===== src/rtl/cp0_defs.sv =====
// CP0 shared definitions: register numbers, SR/CAUSE field positions, FSM encoding.
package cp0_defs;

   localparam logic [4:0] CP0_SR    = 5'd12;
   localparam logic [4:0] CP0_CAUSE = 5'd13;
   localparam logic [4:0] CP0_EPC   = 5'd14;

   localparam int SR_IE        = 0;
   localparam int SR_IM_LSB    = 1;
   localparam int CAUSE_ID_LSB = 8;
   localparam int CAUSE_ID_W   = 3;

   localparam logic [1:0] S_IDLE    = 2'd0;
   localparam logic [1:0] S_ENTER   = 2'd1;
   localparam logic [1:0] S_SERVICE = 2'd2;
   localparam logic [1:0] S_RETURN  = 2'd3;

endpackage


===== src/rtl/irq_edge_latch.sv =====
// Per-line rising-edge detector with pending flop (set beats clear).
// Optional 2-flop input synchronizer when IRQ_SYNC_EN is defined.
module irq_edge_latch (
   input  logic clk,
   input  logic rst,
   input  logic irq,
   input  logic clr,
   output logic pending
);

   logic irq_s;
   logic prev;

`ifdef IRQ_SYNC_EN
   logic s1, s2;

   always_ff @(posedge clk) begin
      if (rst) begin
         s1 <= 1'b0;
         s2 <= 1'b0;
      end else begin
         s1 <= irq;
         s2 <= s1;
      end
   end

   assign irq_s = s2;
`else
   assign irq_s = irq;
`endif

   // prev tracks the line even in reset so a held-high line is not an edge
   always_ff @(posedge clk) begin
      prev <= irq_s;
      if (rst)
         pending <= 1'b0;
      else if (irq_s && !prev)
         pending <= 1'b1;
      else if (clr)
         pending <= 1'b0;
   end

endmodule


===== src/rtl/cp0_int_ctrl.sv =====
// CP0 interrupt sequencer: SR/CAUSE/EPC, priority pick, entry/return redirect.
// Define IRQ_SYNC_EN to add a 2-flop synchronizer on each irq line.
module cp0_int_ctrl
   import cp0_defs::*;
#(
   parameter int          NUM_IRQ    = 3,
   parameter logic [31:0] VEC_BASE   = 32'h0000_0800,
   parameter logic [31:0] VEC_STRIDE = 32'h0000_0040
) (
   input  logic               clk,
   input  logic               rst,
   input  logic [NUM_IRQ-1:0] irq,
   input  logic               boundary,
   input  logic [31:0]        pc_i,
   input  logic               mtc0,
   input  logic               mfc0,
   input  logic               eret,
   input  logic [4:0]         cp0_sel,
   input  logic [31:0]        wdata,
   output logic [31:0]        rdata,
   output logic               redirect,
   output logic               flush,
   output logic [31:0]        vec_pc,
   output logic               in_service
);

   logic [1:0]            state, st, nxt;
   logic [NUM_IRQ-1:0]    pending, mask, hit, clr;
   logic                  ie, take, ret, unused_ok;
   logic [CAUSE_ID_W-1:0] cause_id, win;
   logic [31:0]           epc, sr_val, cause_val;

   for (genvar g = 0; g < NUM_IRQ; g++) begin : g_line
      irq_edge_latch u_latch (
         .clk     (clk),
         .rst     (rst),
         .irq     (irq[g]),
         .clr     (clr[g]),
         .pending (pending[g])
      );
   end

   assign hit  = pending & mask;
   assign take = !rst && state == S_IDLE && ie && |hit && boundary;
   assign ret  = !rst && state == S_RETURN;

   always_comb begin
      win = '0;
      for (int i = NUM_IRQ - 1; i >= 0; i--)
         if (hit[i]) win = CAUSE_ID_W'(i);
   end

   always_comb begin
      clr = '0;
      for (int i = 0; i < NUM_IRQ; i++)
         clr[i] = take && win == CAUSE_ID_W'(i);
   end

   // ENTER is the IDLE cycle in which the interrupt is accepted
   assign st = take ? S_ENTER : state;

   always_comb begin
      nxt = S_IDLE;
      unique case (1'b1)
         st == S_ENTER:   nxt = S_SERVICE;
         st == S_SERVICE: nxt = eret ? S_RETURN : S_SERVICE;
         default:         nxt = S_IDLE;
      endcase
   end

   always_ff @(posedge clk) begin
      if (rst) begin
         state    <= S_IDLE;
         ie       <= 1'b0;
         mask     <= '0;
         cause_id <= '0;
         epc      <= '0;
      end else begin
         state <= nxt;
         if (mtc0 && cp0_sel == CP0_SR) begin
            ie   <= wdata[SR_IE];
            mask <= wdata[SR_IM_LSB +: NUM_IRQ];
         end
         if (mtc0 && cp0_sel == CP0_CAUSE)
            cause_id <= wdata[CAUSE_ID_LSB +: CAUSE_ID_W];
         if (mtc0 && cp0_sel == CP0_EPC)
            epc <= wdata;
         if (st == S_ENTER) begin
            ie       <= 1'b0;
            epc      <= pc_i;
            cause_id <= win;
         end
         if (st == S_RETURN)
            ie <= 1'b1;
      end
   end

   assign redirect   = take || ret;
   assign flush      = take;
   assign in_service = state == S_SERVICE;

   always_comb begin
      vec_pc = '0;
      if (take)
         vec_pc = VEC_BASE + 32'(win) * VEC_STRIDE;
      else if (ret)
         vec_pc = epc;
   end

   always_comb begin
      sr_val = '0;
      sr_val[SR_IE] = ie;
      sr_val[SR_IM_LSB +: NUM_IRQ] = mask;
      cause_val = '0;
      cause_val[NUM_IRQ-1:0] = pending;
      cause_val[CAUSE_ID_LSB +: CAUSE_ID_W] = cause_id;
      rdata = '0;
      if (mfc0) begin
         unique case (1'b1)
            cp0_sel == CP0_SR:    rdata = sr_val;
            cp0_sel == CP0_CAUSE: rdata = cause_val;
            cp0_sel == CP0_EPC:   rdata = epc;
            default:              rdata = '0;
         endcase
      end
   end

   assign unused_ok = ^wdata;

endmodule


===== config.mk =====
export PLATFORM = asap7
export DESIGN_NAME = cp0_int_ctrl
export DESIGN_NICKNAME = d
export VERILOG_FILES = /design/src/rtl/cp0_defs.sv /design/src/rtl/irq_edge_latch.sv /design/src/rtl/cp0_int_ctrl.sv
export SDC_FILE = /design/constraint.sdc
export NUM_CORES = 1
export LEC_CHECK = 0
export ABC_CLOCK_PERIOD_IN_PS = 330
export BUFFER_PORTS_ARGS = -buffer_cell BUFx2_ASAP7_75t_R
export CAP_MARGIN = 0
export CELL_PAD_IN_SITES_DETAIL_PLACEMENT = 1
export CELL_PAD_IN_SITES_GLOBAL_PLACEMENT = 2
export CORE_ASPECT_RATIO = 0.75
export CORE_MARGIN = 1
export CORE_UTILIZATION = 32
export CORNER = TC
export CTS_BUF_LIST = BUFx4_ASAP7_75t_R BUFx8_ASAP7_75t_R
export CTS_CLUSTER_DIAMETER = 20
export DETAILED_ROUTE_END_ITERATION = 7
export PLACE_DENSITY = 0.87
export SLEW_MARGIN = 20
export SYNTH_ARGS = -nofsm -noshare
export SYNTH_HDL_FRONTEND = slang
export SYNTH_SLANG_ARGS = --single-unit

===== constraint.sdc =====
# times in ps, capacitances in fF
create_clock -name clk -period 330 [get_ports clk]
set_clock_uncertainty 20 [all_clocks]
set_input_delay 49.5 -clock clk [delete_from_list [all_inputs] [get_ports clk]]
set_output_delay 49.5 -clock clk [all_outputs]
set_load 5 [all_outputs]

### Word level (Yosys, flattened, before mapping)

Index checks and enable logic that the tools add are counted.

* add/sub/neg operators: 1
* multipliers: 0
* divide/modulo/power cells: 0
* order comparisons: 0
* eq/ne operators: 10
* shift-type cells: 0
* multiplexer cells: 23
* bitwise logic cells: 1
* reductions and logical operators: 28

Operators with widths (number)
* 2-to-1 mux 32 bit: 5
* case mux 32 bit (3 select lines): 1
* == test 5 x 4 -> 1 bit (second input constant): 3
* logical AND 1 bit: 14
* adder 12 x 9 -> 13 bit (first input constant): 1
* 2-to-1 mux 1 bit: 10
* nonzero test 2 bit: 5
* == test 2 bit (second input constant): 4
* 2-to-1 mux 2 bit: 4
* 2-to-1 mux 3 bit: 2
* logical NOT 1 bit: 4
* case mux 2 bit (2 select lines): 1
* AND 3 bit: 1
* == test 3 x 1 -> 1 bit (second input constant): 1
* == test 3 x 2 -> 1 bit (second input constant): 1
* logical NOT 3 bit: 1
* nonzero test 3 bit: 1
* OR reduction 3 bit: 1
* == test 2 x 1 -> 1 bit (second input constant): 1
* logical NOT 2 bit: 1
* logical OR 1 bit: 1

* register bits: 47
* bits in latches: 0
* memory bits (writable): 0
* ROM bits: 0
* output and inout bits: 67
* word-level logic and storage cells: 74
* memories kept: 0

### Longest topological paths before layout

Gate-level depths: netlist of the first run.

* depth in word-level cells: 9
* gate-level depth with buffers: 6
* depth with buffers taken out: 4

### By module

Synthesis of the first run repeated with hierarchy kept, for this count alone.

* cell total of the unflattened synthesis: 354
* area total of the unflattened synthesis: 42.063 um2

Modules (own cells, without submodules)
* cp0_int_ctrl: instances 1, cells an instance 336, area each 39.308 um2, seq. area each 11.956 um2
* irq_edge_latch: instances 3, cells an instance 6, area each 0.919 um2, seq. area each 0.583 um2

### Worst setup path after synthesis of the first run

OpenSTA, ideal clock, no wires.

* path kind: reg2out
* start point: reg state[1]
* end point: out vec_pc[6]
* data arrival time: 253.9 ps
* data required time: 260.5 ps
* path slack: 6.6 ps
* cell stages (with the launch flop): 7
* buffers on the path: 2
* cells stage by stage: DFFHQNx1 -> INVx1 -> BUFx2 -> OR4x1 -> OR2x2 -> BUFx2 -> OAI22x1

* word-level cells in the longest chain between the ends: 6

Ends and longest elaborated chain
* from (decl): line cp0_int_ctrl.sv:27 `logic [1:0] state, st, nxt;`
* from (signal assigned): line cp0_int_ctrl.sv:79 `state <= nxt;`
* logical NOT 2 bit: line cp0_int_ctrl.sv:44 `assign take = !rst && state == S_IDLE && ie && |hit && boundary;`
* logical AND 1 bit (4 in series): line cp0_int_ctrl.sv:44
* 2-to-1 mux 32 bit *: line cp0_int_ctrl.sv:104 `if (take)`
* to (decl): line cp0_int_ctrl.sv:23 `output logic [31:0] vec_pc,`

Every way passes the cells marked *; elsewhere a longest branch is shown, timed or not.

### Worst setup path after layout of the first run

* start point: reg state[1]
* end point: out vec_pc[7]

Same word-level chain as after synthesis.

==> run_results.csv, run 1 <==
group,metric,value,unit
place,port_buffers,144,
logic_synthesis,synth-adder-area-share,0,
worst_setup_path,crit_arrival,269,ps
global_routing,grt_first_pass_wirelength,2.50,mm
power,p_switching,0.0839,mW
logic_synthesis,synth_compound_area_frac,0.278,
power,clkPwrFrac,0.296,
logic_synthesis,synth_comb_area_leader,"simple AND/OR/NAND/NOR gates",
worst_setup_path,cp_max_fo,6,
timing,hold_violations,0,
detailed_routing,final_antenna_net_count,0,
logic_synthesis,synth_fp_nets,519,
detailed_routing,dr.first_iter.drc_count,102,
timing,finalCritPeriodShare,1.03,
die,core_region_area,166,µm²
worst_setup_path,critPathMaxStageDelay,60,ps
logic_synthesis,ys_seq_area_frac,0.252,
logic_synthesis,yosysTopAreaCell,"DFFHQNx1",
worst_setup_path,crit_chain,"BUFx3 > OR3x2 > BUFx6f > OAI22x1 > BUFx3",
cts,clock_sinks,47,
logic_synthesis,ys.warnings.count,1,
worst_setup_path,worst_path_most_repeated_cell,"BUFx3",
timing,slew_headroom,0.761,
global_routing,grt_overflow,0,
cts,cts_buffer_depth,2,
worst_setup_path,crit_family,"buffers and inverters",
worst_setup_path,crit_buf_inv,3,
cts,clkTransAtPathRegs,27,ps
status,violations,"negative setup slack",
timing,fin_ws,-8.45,ps
power,p_sw_frac,0.261,
logic_synthesis,synth_area_leaders,"DFFHQNx1 (25%), NOR2x1 (14%), OA31x2 (11%)",
global_routing,grt_pass1_vias,4789,
power,power-per-cell-area,4590,nW/µm²
die,rows,41,
cts,tritoncts,"built",
worst_setup_path,required,261,ps
layout,n_antenna_cell,0,
logic_synthesis,ys_ff_latch,47,
power,p_comb_frac,0.167,
logic_synthesis,synth_top_area_share,0.252,
place,dp_slack,12.6,ps
die,io_pins,145,
detailed_routing,drcViolationCount,0,
logic_synthesis,synthArstFlopShare,0,
die,dieArea,227,µm²
worst_setup_path,critPathSlowestCell,"DFFHQNx1",
cts,insertion_delay,60,ps
worst_setup_path,rrSetupSlack,6,ps
power,power.internal,0.237,mW
place,dpl.hpwl,1.28,mm
logic_synthesis,synth_area_per_cell,0.123,µm²
logic_synthesis,postSynthCellCount,441,
timing,clock.fmax,2.95,GHz
place,place.gp.congestion,0.564,
logic_synthesis,synth-xor-area-share,0,
layout,drive_gt1_frac,0.535,
die,initial_core_util,0.327,
global_routing,gr-usage-all-layers,0.0873,
detailed_routing,detail_route.wl_per_cell,2.46,µm
cts,clock-root-buffer,"BUFx4",
detailed_routing,vias,4954,
worst_setup_path,start_kind,"register",
worst_setup_path,cp-end-kind,"output pin",
global_routing,grt_start_max_net_pins,37,
logic_synthesis,synth_area,54.4,µm²
min_path,min_path_type,"in -> reg",
die,dieHeight,13.3,µm
timing,tns,-96.3,ps
timing,min_period,338,ps
logic_synthesis,ys.flop_type,"DFFHQNx1",
logic_synthesis,yosys.area_share.simple,0.385,
timing,slew_violations,0,
logic_synthesis,synth.distinct_cells,30,
layout,nNetsFinal,671,
layout,synthToLayoutAreaGrowth,28.5,%
worst_setup_path,worstSetupPathType,"reg -> out",
detailed_routing,dr.pass1.iters,3,
timing,finalSetupViolCount,25,
power,seqPwrFrac,0.537,
status,status,"finished, violations left",
power,power,0.321,mW
timing,rsz0062_at_grt,"true",
cts,cts_inserted_buffers,5,
timing,worst_slew_pin_slew,76.6,ps
power,ir_drop,0.00175,V
detailed_routing,wl,1.66,mm
detailed_routing,routed_via_density,7.33,
flow_run,drv_cap,0,
cts,htree_levels,2,
die,die_x,17.1,µm
power,p_leak,69.9,nW
## cells by family after synthesis
logic type,Yosys count
and+or+nand+nor,225
buffers and inverters,66
AOI/OAI and AO/OA,103
DFF,47
## per-stage QoR
| step | instances | area, µm² | hold slack (ps) | utilization |
|---|---|---|---|---|
| after global routing | 676 | 69.9 | 0.0550 | 0.421 |
| after floorplan | 441 | 54.4 | 18.9 | - |
| after CTS | 671 | 69.2 | 0.423 | 0.417 |
| after global placement | 647 | 66.3 | 36.8 | 0.399 |
| after detailed placement | 647 | 66.3 | 36.9 | 0.399 |
| final | 676 | 69.9 | 2.91 | 0.421 |
## cells in the final DEF, fill, tap and decap left out, types with 6 or more instances in the layout
cell      count
OR3x1        29
BUFx3        47
OA211x2      35
NOR2x1       86
BUFx4         7
AND2x2       35
NAND2x1      17
OA21x2        6
OA31x2       28
AND3x1        6
INVx1        17
BUFx2       133
AO21x1        9
OR5x1        31
DFFHQNx1     47
OAI22x1       7
BUFx6f       10
## routing by layer
metal,track usage,vias up,wire length (µm)
M1,-,1904,-
M4,0.0321,76,199
M7,0,-,0
M6,0,0,0
M5,0.0314,0,82
M3,0.160,332,722
M2,0.206,2642,655
## power by group through the flow
stage	Combinational (mW)	Sequential, mW	Clock, mW
2_1_floorplan	0.0268	0.180	0
3_3_place_gp	0.0497	0.180	0
3_5_place_dp	0.0504	0.180	0
4_1_cts	0.0528	0.173	0.0963
5_1_grt	0.0561	0.173	0.101
6_report	0.0536	0.173	0.0950
## path summary, 6_finish.rpt
path,start,endpoint,cells past startpoint
max,state[1]$_SDFF_PP0_,vec_pc[7],5
min reg2reg,g_line[0].u_latch.prev$_DFF_P_,g_line[0].u_latch.pending$_SDFFE_PP0P_,2
min,pc_i[20],epc[20]$_SDFFE_PP0P_,4
max reg2reg,g_line[2].u_latch.pending$_SDFFE_PP0P_,epc[28]$_SDFFE_PP0P_,5
## sequential cells by signal, indices dropped and copies added, names as in the netlist
register,flops
g_line.u_latch.prev,3
cause_id,3
ie,1
mask,3
epc,32
g_line.u_latch.pending,3
state,2
## worst register-to-register path: cells and delay by family, from the launching register on
kind | cells | stage delay, ps
and+or+nand+nor | 2 | 111
AOI/OAI and AO/OA | 2 | 80
DFF | 1 | 66
buffers and inverters | 1 | 36
## area by class of cell
class | count | area (µm²)
well taps | 82 | 2.39
clock buffers | 7 | 0.714
multi-input cells | 328 | 36.3
inverters | 18 | 0.802
fillers | 1084 | 96.3
clock inverters | 1 | 0.0583
flip-flops and latches | 47 | 13.7
repair buffers | 193 | 15.9
## synth_stat cells (all sizes together) (2+ instances only)
cell     n
AND3     6
AO221    3
AO21     9
BUF     48
OR4      2
OR5     32
AOI221   2
OA211   35
AND2    35
AND5     3
OR2      5
OA21     6
OAI21    5
AOI21    4
OR3     30
INV     18
OA31    28
NAND2   18
NOR2    89
DFFHQN  47
AND4     4
OAI22    7
## repair_timing
action | CTS | global route
setup buffers | 2 | 3
cloned | 3 | 0
pin swaps | 2 | 2
setup endpoints to repair | 34 | 34
gates resized for setup | 44 | 7
hold buffers | 11 | 2
endpoints found under the hold margin | 10 | 2
Note: power is estimated with default switching activity, not from simulation.
==> inputs of run 2 (changes only) <==
- CELL_PAD_IN_SITES_DETAIL_PLACEMENT: 1 -> not set
- CELL_PAD_IN_SITES_GLOBAL_PLACEMENT: 2 -> not set
- CORE_UTILIZATION: 32 -> 50
- PLACE_DENSITY: 0.87 -> 0.84
==> run_results.csv, run 2 (same netlist as run 1, synthesis figures left out) <==
group,metric,value,unit
place,dp.cells,630,
detailed_routing,vias,4918,
worst_setup_path,worst_path_most_repeated_cell,"BUFx3",
worst_setup_path,crit_chain,"BUFx3 > OR3x2 > BUFx6f > OAI22x1 > BUFx3",
place,place.gp.congestion,0.585,
detailed_routing,dr.first_iter.drc_count,120,
die,die_x,14.0,µm
min_path,hold_path_startpoint,"pc_i[6]",
layout,final_cell_mix,"BUFx2 (129), NOR2x1 (81), DFFHQNx1 (47), BUFx3 (43)",
power,p_switching,0.0895,mW
cts,htree_levels,2,
cts,insertion_delay,60,ps
layout,fin_cells,660,
timing,finalCritPeriodShare,1.04,
worst_setup_path,crit_family,"buffers and inverters",
worst_setup_path,critPathMaxStageDelay,62,ps
place,dpl.hpwl,1.08,mm
layout,final_common_cell,"BUFx2",
layout,fillers,518,
worst_setup_path,worstSetupPathType,"reg -> out",
min_path,hold_depth,4,
cts,cts_inserted_buffers,5,
power,seqPwrFrac,0.540,
die,rows,33,
power,clkPwrFrac,0.293,
worst_setup_path,crit_arrival,272,ps
layout,synthToLayoutAreaGrowth,28.8,%
cts,clock_sinks,47,
detailed_routing,detail_route.wl_per_cell,2.20,µm
layout,regMostFlops,"epc",
min_path,min_path_type,"in -> reg",
global_routing,grt_overflow,0,
cts,clock-root-buffer,"BUFx4",
timing,fin_ws,-11.8,ps
status,status,"finished, violations left",
detailed_routing,dr.pass1.iters,4,
worst_setup_path,r2r-start,"mask[0]$_SDFFE_PP0P_",
timing,slew_violations,0,
die,io_pins,145,
place,port_buffers,144,
worst_setup_path,cp_max_fo,6,
place,dp_slack,26.1,ps
layout,n_antenna_cell,0,
global_routing,grt_start_max_net_pins,35,
timing,worst_slew_pin_slew,86.9,ps
worst_setup_path,start_kind,"register",
status,violations,"negative setup slack",
flow_run,drv_cap,0,
layout,nNetsFinal,671,
power,p_sw_frac,0.280,
layout,multi_input_area,36.6,µm²
worst_setup_path,rr_endpoint,"epc[5]$_SDFFE_PP0P_",
global_routing,grt_first_pass_wirelength,2.21,mm
worst_setup_path,required,261,ps
timing,rsz0062_at_grt,"true",
timing,finalSetupViolCount,33,
timing,min_period,342,ps
layout,largest_register_ffs,32,
detailed_routing,drcViolationCount,0,
global_routing,grt_pass1_vias,4606,
worst_setup_path,critPathSlowestCell,"DFFHQNx1",
detailed_routing,routed_via_density,7.45,
die,core_region_area,107,µm²
timing,slew_headroom,0.728,
worst_setup_path,cp-end-kind,"output pin",
die,dieArea,155,µm²
power,p_comb_frac,0.167,
cts,clkTransAtPathRegs,30,ps
power,power.internal,0.230,mW
cts,tritoncts,"built",
die,dieHeight,11.0,µm
power,power-per-cell-area,4560,nW/µm²
worst_setup_path,crit_buf_inv,3,
power,p_leak,71.3,nW
worst_setup_path,timing.reg2reg.worst_path_depth,5,
worst_setup_path,rrSetupSlack,20,ps
timing,clock.fmax,2.93,GHz
power,ir_drop,0.00167,V
min_path,hold-path-endpoint,"epc[6]$_SDFFE_PP0P_",
die,initial_core_util,0.509,
detailed_routing,final_antenna_net_count,0,
cts,cts_buffer_depth,2,
layout,seq_area,13.7,µm²
detailed_routing,wl,1.45,mm
timing,hold_violations,0,
layout,drive_gt1_frac,0.544,
global_routing,gr-usage-all-layers,0.110,
## run 2: cell types whose count changed in the layout (fill, tap and decap cells not counted), moves of 4 or more
cell	before	now
BUFx6f	10	17
NOR2x1	86	81
NOR2x2	3	8
BUFx2	133	129
BUFx3	47	43
## run 2: worst min-delay path, cell delays in order
cell,delay (ps)
BUFx2,15
NAND2x1,9
AO21x1,16
OAI21x1,8
## run 2: worst max path at each step
stage | from | to | cells after the start | slack [ps]
after floorplan | state[1]$_SDFF_PP0_ | vec_pc[6] | 6 | 7
after global placement | g_line[0].u_latch.pending$_SDFFE_PP0P_ | epc[24]$_SDFFE_PP0P_ | 5 | 34
after detailed placement | g_line[0].u_latch.pending$_SDFFE_PP0P_ | epc[19]$_SDFFE_PP0P_ | 5 | 26
after CTS | state[1]$_SDFF_PP0_ | vec_pc[7] | 5 | -12
after global routing | state[1]$_SDFF_PP0_ | vec_pc[6] | 5 | -20
final | state[1]$_SDFF_PP0_ | vec_pc[7] | 5 | -12
## run 2: power groups by stage
stage          clock (mW)  sequential [mW]  combinational (mW)
2_1_floorplan           0            0.180              0.0268
3_3_place_gp            0            0.180              0.0489
3_5_place_dp            0            0.180              0.0498
4_1_cts            0.0936            0.172              0.0524
5_1_grt            0.0982            0.172              0.0554
6_report           0.0935            0.172              0.0534
## run 2: routing by layer
metal	vias up	track usage	wire [µm]
M7	-	0	0
M6	0	0	0
M5	0	0.0358	66
M4	78	0.0381	211
M3	422	0.207	658
M2	2514	0.256	517
M1	1904	-	-
## run 2: cell type report
cell class,count,share of cell area
flip-flops and latches,47,0.196
clock buffers,5,0.00728
repair buffers,193,0.232
clock inverters,3,0.00333
multi-input cells,328,0.523
inverters,18,0.0114
well taps,66,0.0275
## run 2: through the flow
stage	hold slack [ps]	total power, mW	TNS (ps)	cell area (µm²)	util
final	1.95	0.319	-238	70.1	0.656
after detailed placement	37.0	0.229	0	65.7	0.615
after global placement	37.0	0.228	0	65.7	0.615
after global routing	0.125	0.326	-544	70.1	0.656
after CTS	0.0309	0.318	-236	68.9	0.645
after floorplan	18.9	0.207	0	54.4	-
## run 2: repair_timing
| item | 4_1_cts | 5_1_grt |
|---|---|---|
| pin swaps | 2 | 0 |
| resized for setup | 46 | 26 |
| hold buffers | 12 | 2 |
| endpoints found under the setup margin | 35 | 34 |
| gates cloned | 3 | 0 |
| setup buffers | 3 | 2 |
| endpoints found under the hold margin | 13 | 2 |
==> inputs of run 3 (changes only) <==
- CELL_PAD_IN_SITES_DETAIL_PLACEMENT: not set -> 2
- CELL_PAD_IN_SITES_GLOBAL_PLACEMENT: not set -> 2
- CORE_UTILIZATION: 50 -> 32
- PLACE_DENSITY: 0.84 -> 0.87
==> run_results.csv, run 3 (same netlist as run 1, synthesis figures left out) <==
group,metric,value,unit
worst_setup_path,required,261,ps
timing,min_period,337,ps
detailed_routing,wl_m2,707,µm
layout,final_cell_mix,"BUFx2 (125), NOR2x1 (88), BUFx3 (59), DFFHQNx1 (47)",
detailed_routing,m3_length,832,µm
detailed_routing,routed_via_density,7.40,
timing,finalCritPeriodShare,1.02,
detailed_routing,wl,1.80,mm
worst_setup_path,crit_arrival,267,ps
cts,clock_sinks,47,
cts,insertion_delay,60,ps
timing,worst_slew_pin_slew,78.8,ps
global_routing,gr-usage-all-layers,0.0947,
global_routing,grt_start_max_net_pins,37,
cts,htree_levels,2,
timing,hold_violations,0,
cts,cts_buffer_depth,2,
die,io_pins,145,
detailed_routing,highest_layer,"M5",
status,status,"finished, violations left",
layout,synthToLayoutAreaGrowth,28.2,%
die,die_x,17.1,µm
layout,largest_register_ffs,32,
cts,cts_inserted_buffers,5,
worst_setup_path,cp_max_fo,11,
global_routing,grt_pass1_vias,4972,
cts,tritoncts,"built",
detailed_routing,vias,5009,
layout,n_antenna_cell,0,
power,p_leak,69.6,nW
power,seqPwrFrac,0.531,
layout,fillers,1085,
timing,slew_headroom,0.754,
detailed_routing,detail_route.wl_per_cell,2.66,µm
worst_setup_path,cp-end-kind,"output pin",
place,dpl.hpwl,1.38,mm
die,dieArea,227,µm²
detailed_routing,dr.first_iter.drc_count,117,
status,violations,"negative setup slack",
layout,drive_gt1_frac,0.533,
detailed_routing,final_antenna_net_count,0,
timing,slew_violations,0,
power,p_sw_frac,0.266,
place,dp_slack,12.4,ps
power,power-per-cell-area,4660,nW/µm²
power,ir_drop,0.00152,V
die,rows,41,
layout,fin_cells,677,
detailed_routing,drcViolationCount,0,
min_path,min_path_type,"in -> reg",
timing,tns,-49.0,ps
layout,regMostFlops,"epc",
layout,nNetsFinal,672,
place,dp.cells,647,
power,clkPwrFrac,0.300,
flow_run,drv_cap,0,
cts,clock-root-buffer,"BUFx4",
die,initial_core_util,0.327,
worst_setup_path,start_kind,"register",
power,power.internal,0.238,mW
die,dieHeight,13.3,µm
die,core_region_area,166,µm²
place,place.gp.congestion,0.564,
power,p_switching,0.0864,mW
worst_setup_path,worstSetupPathType,"reg -> out",
timing,finalSetupViolCount,20,
timing,hold_slack,3.32,ps
cts,clkTransAtPathRegs,29,ps
timing,rsz0062_at_grt,"true",
global_routing,grt_overflow,0,
layout,final_common_cell,"BUFx2",
global_routing,grt_first_pass_wirelength,2.70,mm
place,port_buffers,144,
timing,fin_ws,-6.90,ps
timing,clock.fmax,2.97,GHz
power,p_comb_frac,0.170,
detailed_routing,dr.pass1.iters,4,
detailed_routing,wl_m4,186,µm
-- run 3: changes by cell type in the layout (fill, tap and decap cells not counted) --
cell and delta:
INVx5 -1, BUFx8 +1, BUFx4f -3, BUFx6f -8, NOR2x2 -7, BUFx2 -4, BUFx3 +16, NOR2x1 +7
-- run 3: power by group through the flow --
stage	clock network, mW	registers [mW]	logic (mW)
3_3_place_gp	0	0.180	0.0497
5_1_grt	0.104	0.173	0.0577
6_report	0.0974	0.172	0.0551
4_1_cts	0.0987	0.173	0.0537
3_5_place_dp	0	0.180	0.0509
2_1_floorplan	0	0.180	0.0268
-- run 3: what timing repair did --
| action | CTS | global route |
|---|---|---|
| endpoints found under the hold margin | 12 | 2 |
| setup buffers | 2 | 4 |
| cloned | 1 | 0 |
| endpoints found under the setup margin | 34 | 34 |
| resized for setup | 47 | 3 |
| hold buffers | 13 | 2 |
| pin swaps | 1 | 2 |
-- run 3: per-layer routing --
layer,track usage,vias up
M3,0.183,304
M2,0.220,2722
M1,-,1906
M5,0.0299,0
M4,0.0308,77
M7,0,-
M6,0,0
-- run 3: path summary, 6_finish.rpt --
path              slack (ps)                              startpoint  cells past startpoint                                      to
setup / recovery          -7                     state[1]$_SDFF_PP0_                      5                              vec_pc[11]
hold / removal             3                                  irq[0]                      3          g_line[0].u_latch.prev$_DFF_P_
setup reg to reg          16  g_line[2].u_latch.pending$_SDFFE_PP0P_                      5                    epc[23]$_SDFFE_PP0P_
hold reg to reg           43          g_line[2].u_latch.prev$_DFF_P_                      2  g_line[2].u_latch.pending$_SDFFE_PP0P_
-- run 3: through the flow --
| stage | area [µm²] | utilization | total power [mW] |
|---|---|---|---|
| 2_1_floorplan | 54.4 | - | 0.207 |
| 3_3_place_gp | 66.3 | 0.399 | 0.229 |
| 3_5_place_dp | 66.3 | 0.399 | 0.231 |
| 4_1_cts | 69.2 | 0.416 | 0.325 |
| 5_1_grt | 69.8 | 0.420 | 0.335 |
| 6_report | 69.8 | 0.420 | 0.325 |
-- run 3: critical path, stage by stage (launching register included) --
cell	delay [ps]
DFFHQNx1	61
BUFx3	25
OR3x2	45
BUFx6f	30
OAI22x1	16
BUFx3	28
-- run 3: final cells by class --
| class | count | area, µm² | area share |
|---|---|---|---|
| inverter | 18 | 0.802 | 0.0115 |
| timing repair buffer | 194 | 15.8 | 0.227 |
| clock inverter | 2 | 0.131 | 0.00188 |
| sequential | 47 | 13.7 | 0.196 |
| tap | 82 | 2.39 | 0.0343 |
| clock buffer | 6 | 0.685 | 0.00982 |
| multi-input combinational | 328 | 36.2 | 0.519 |
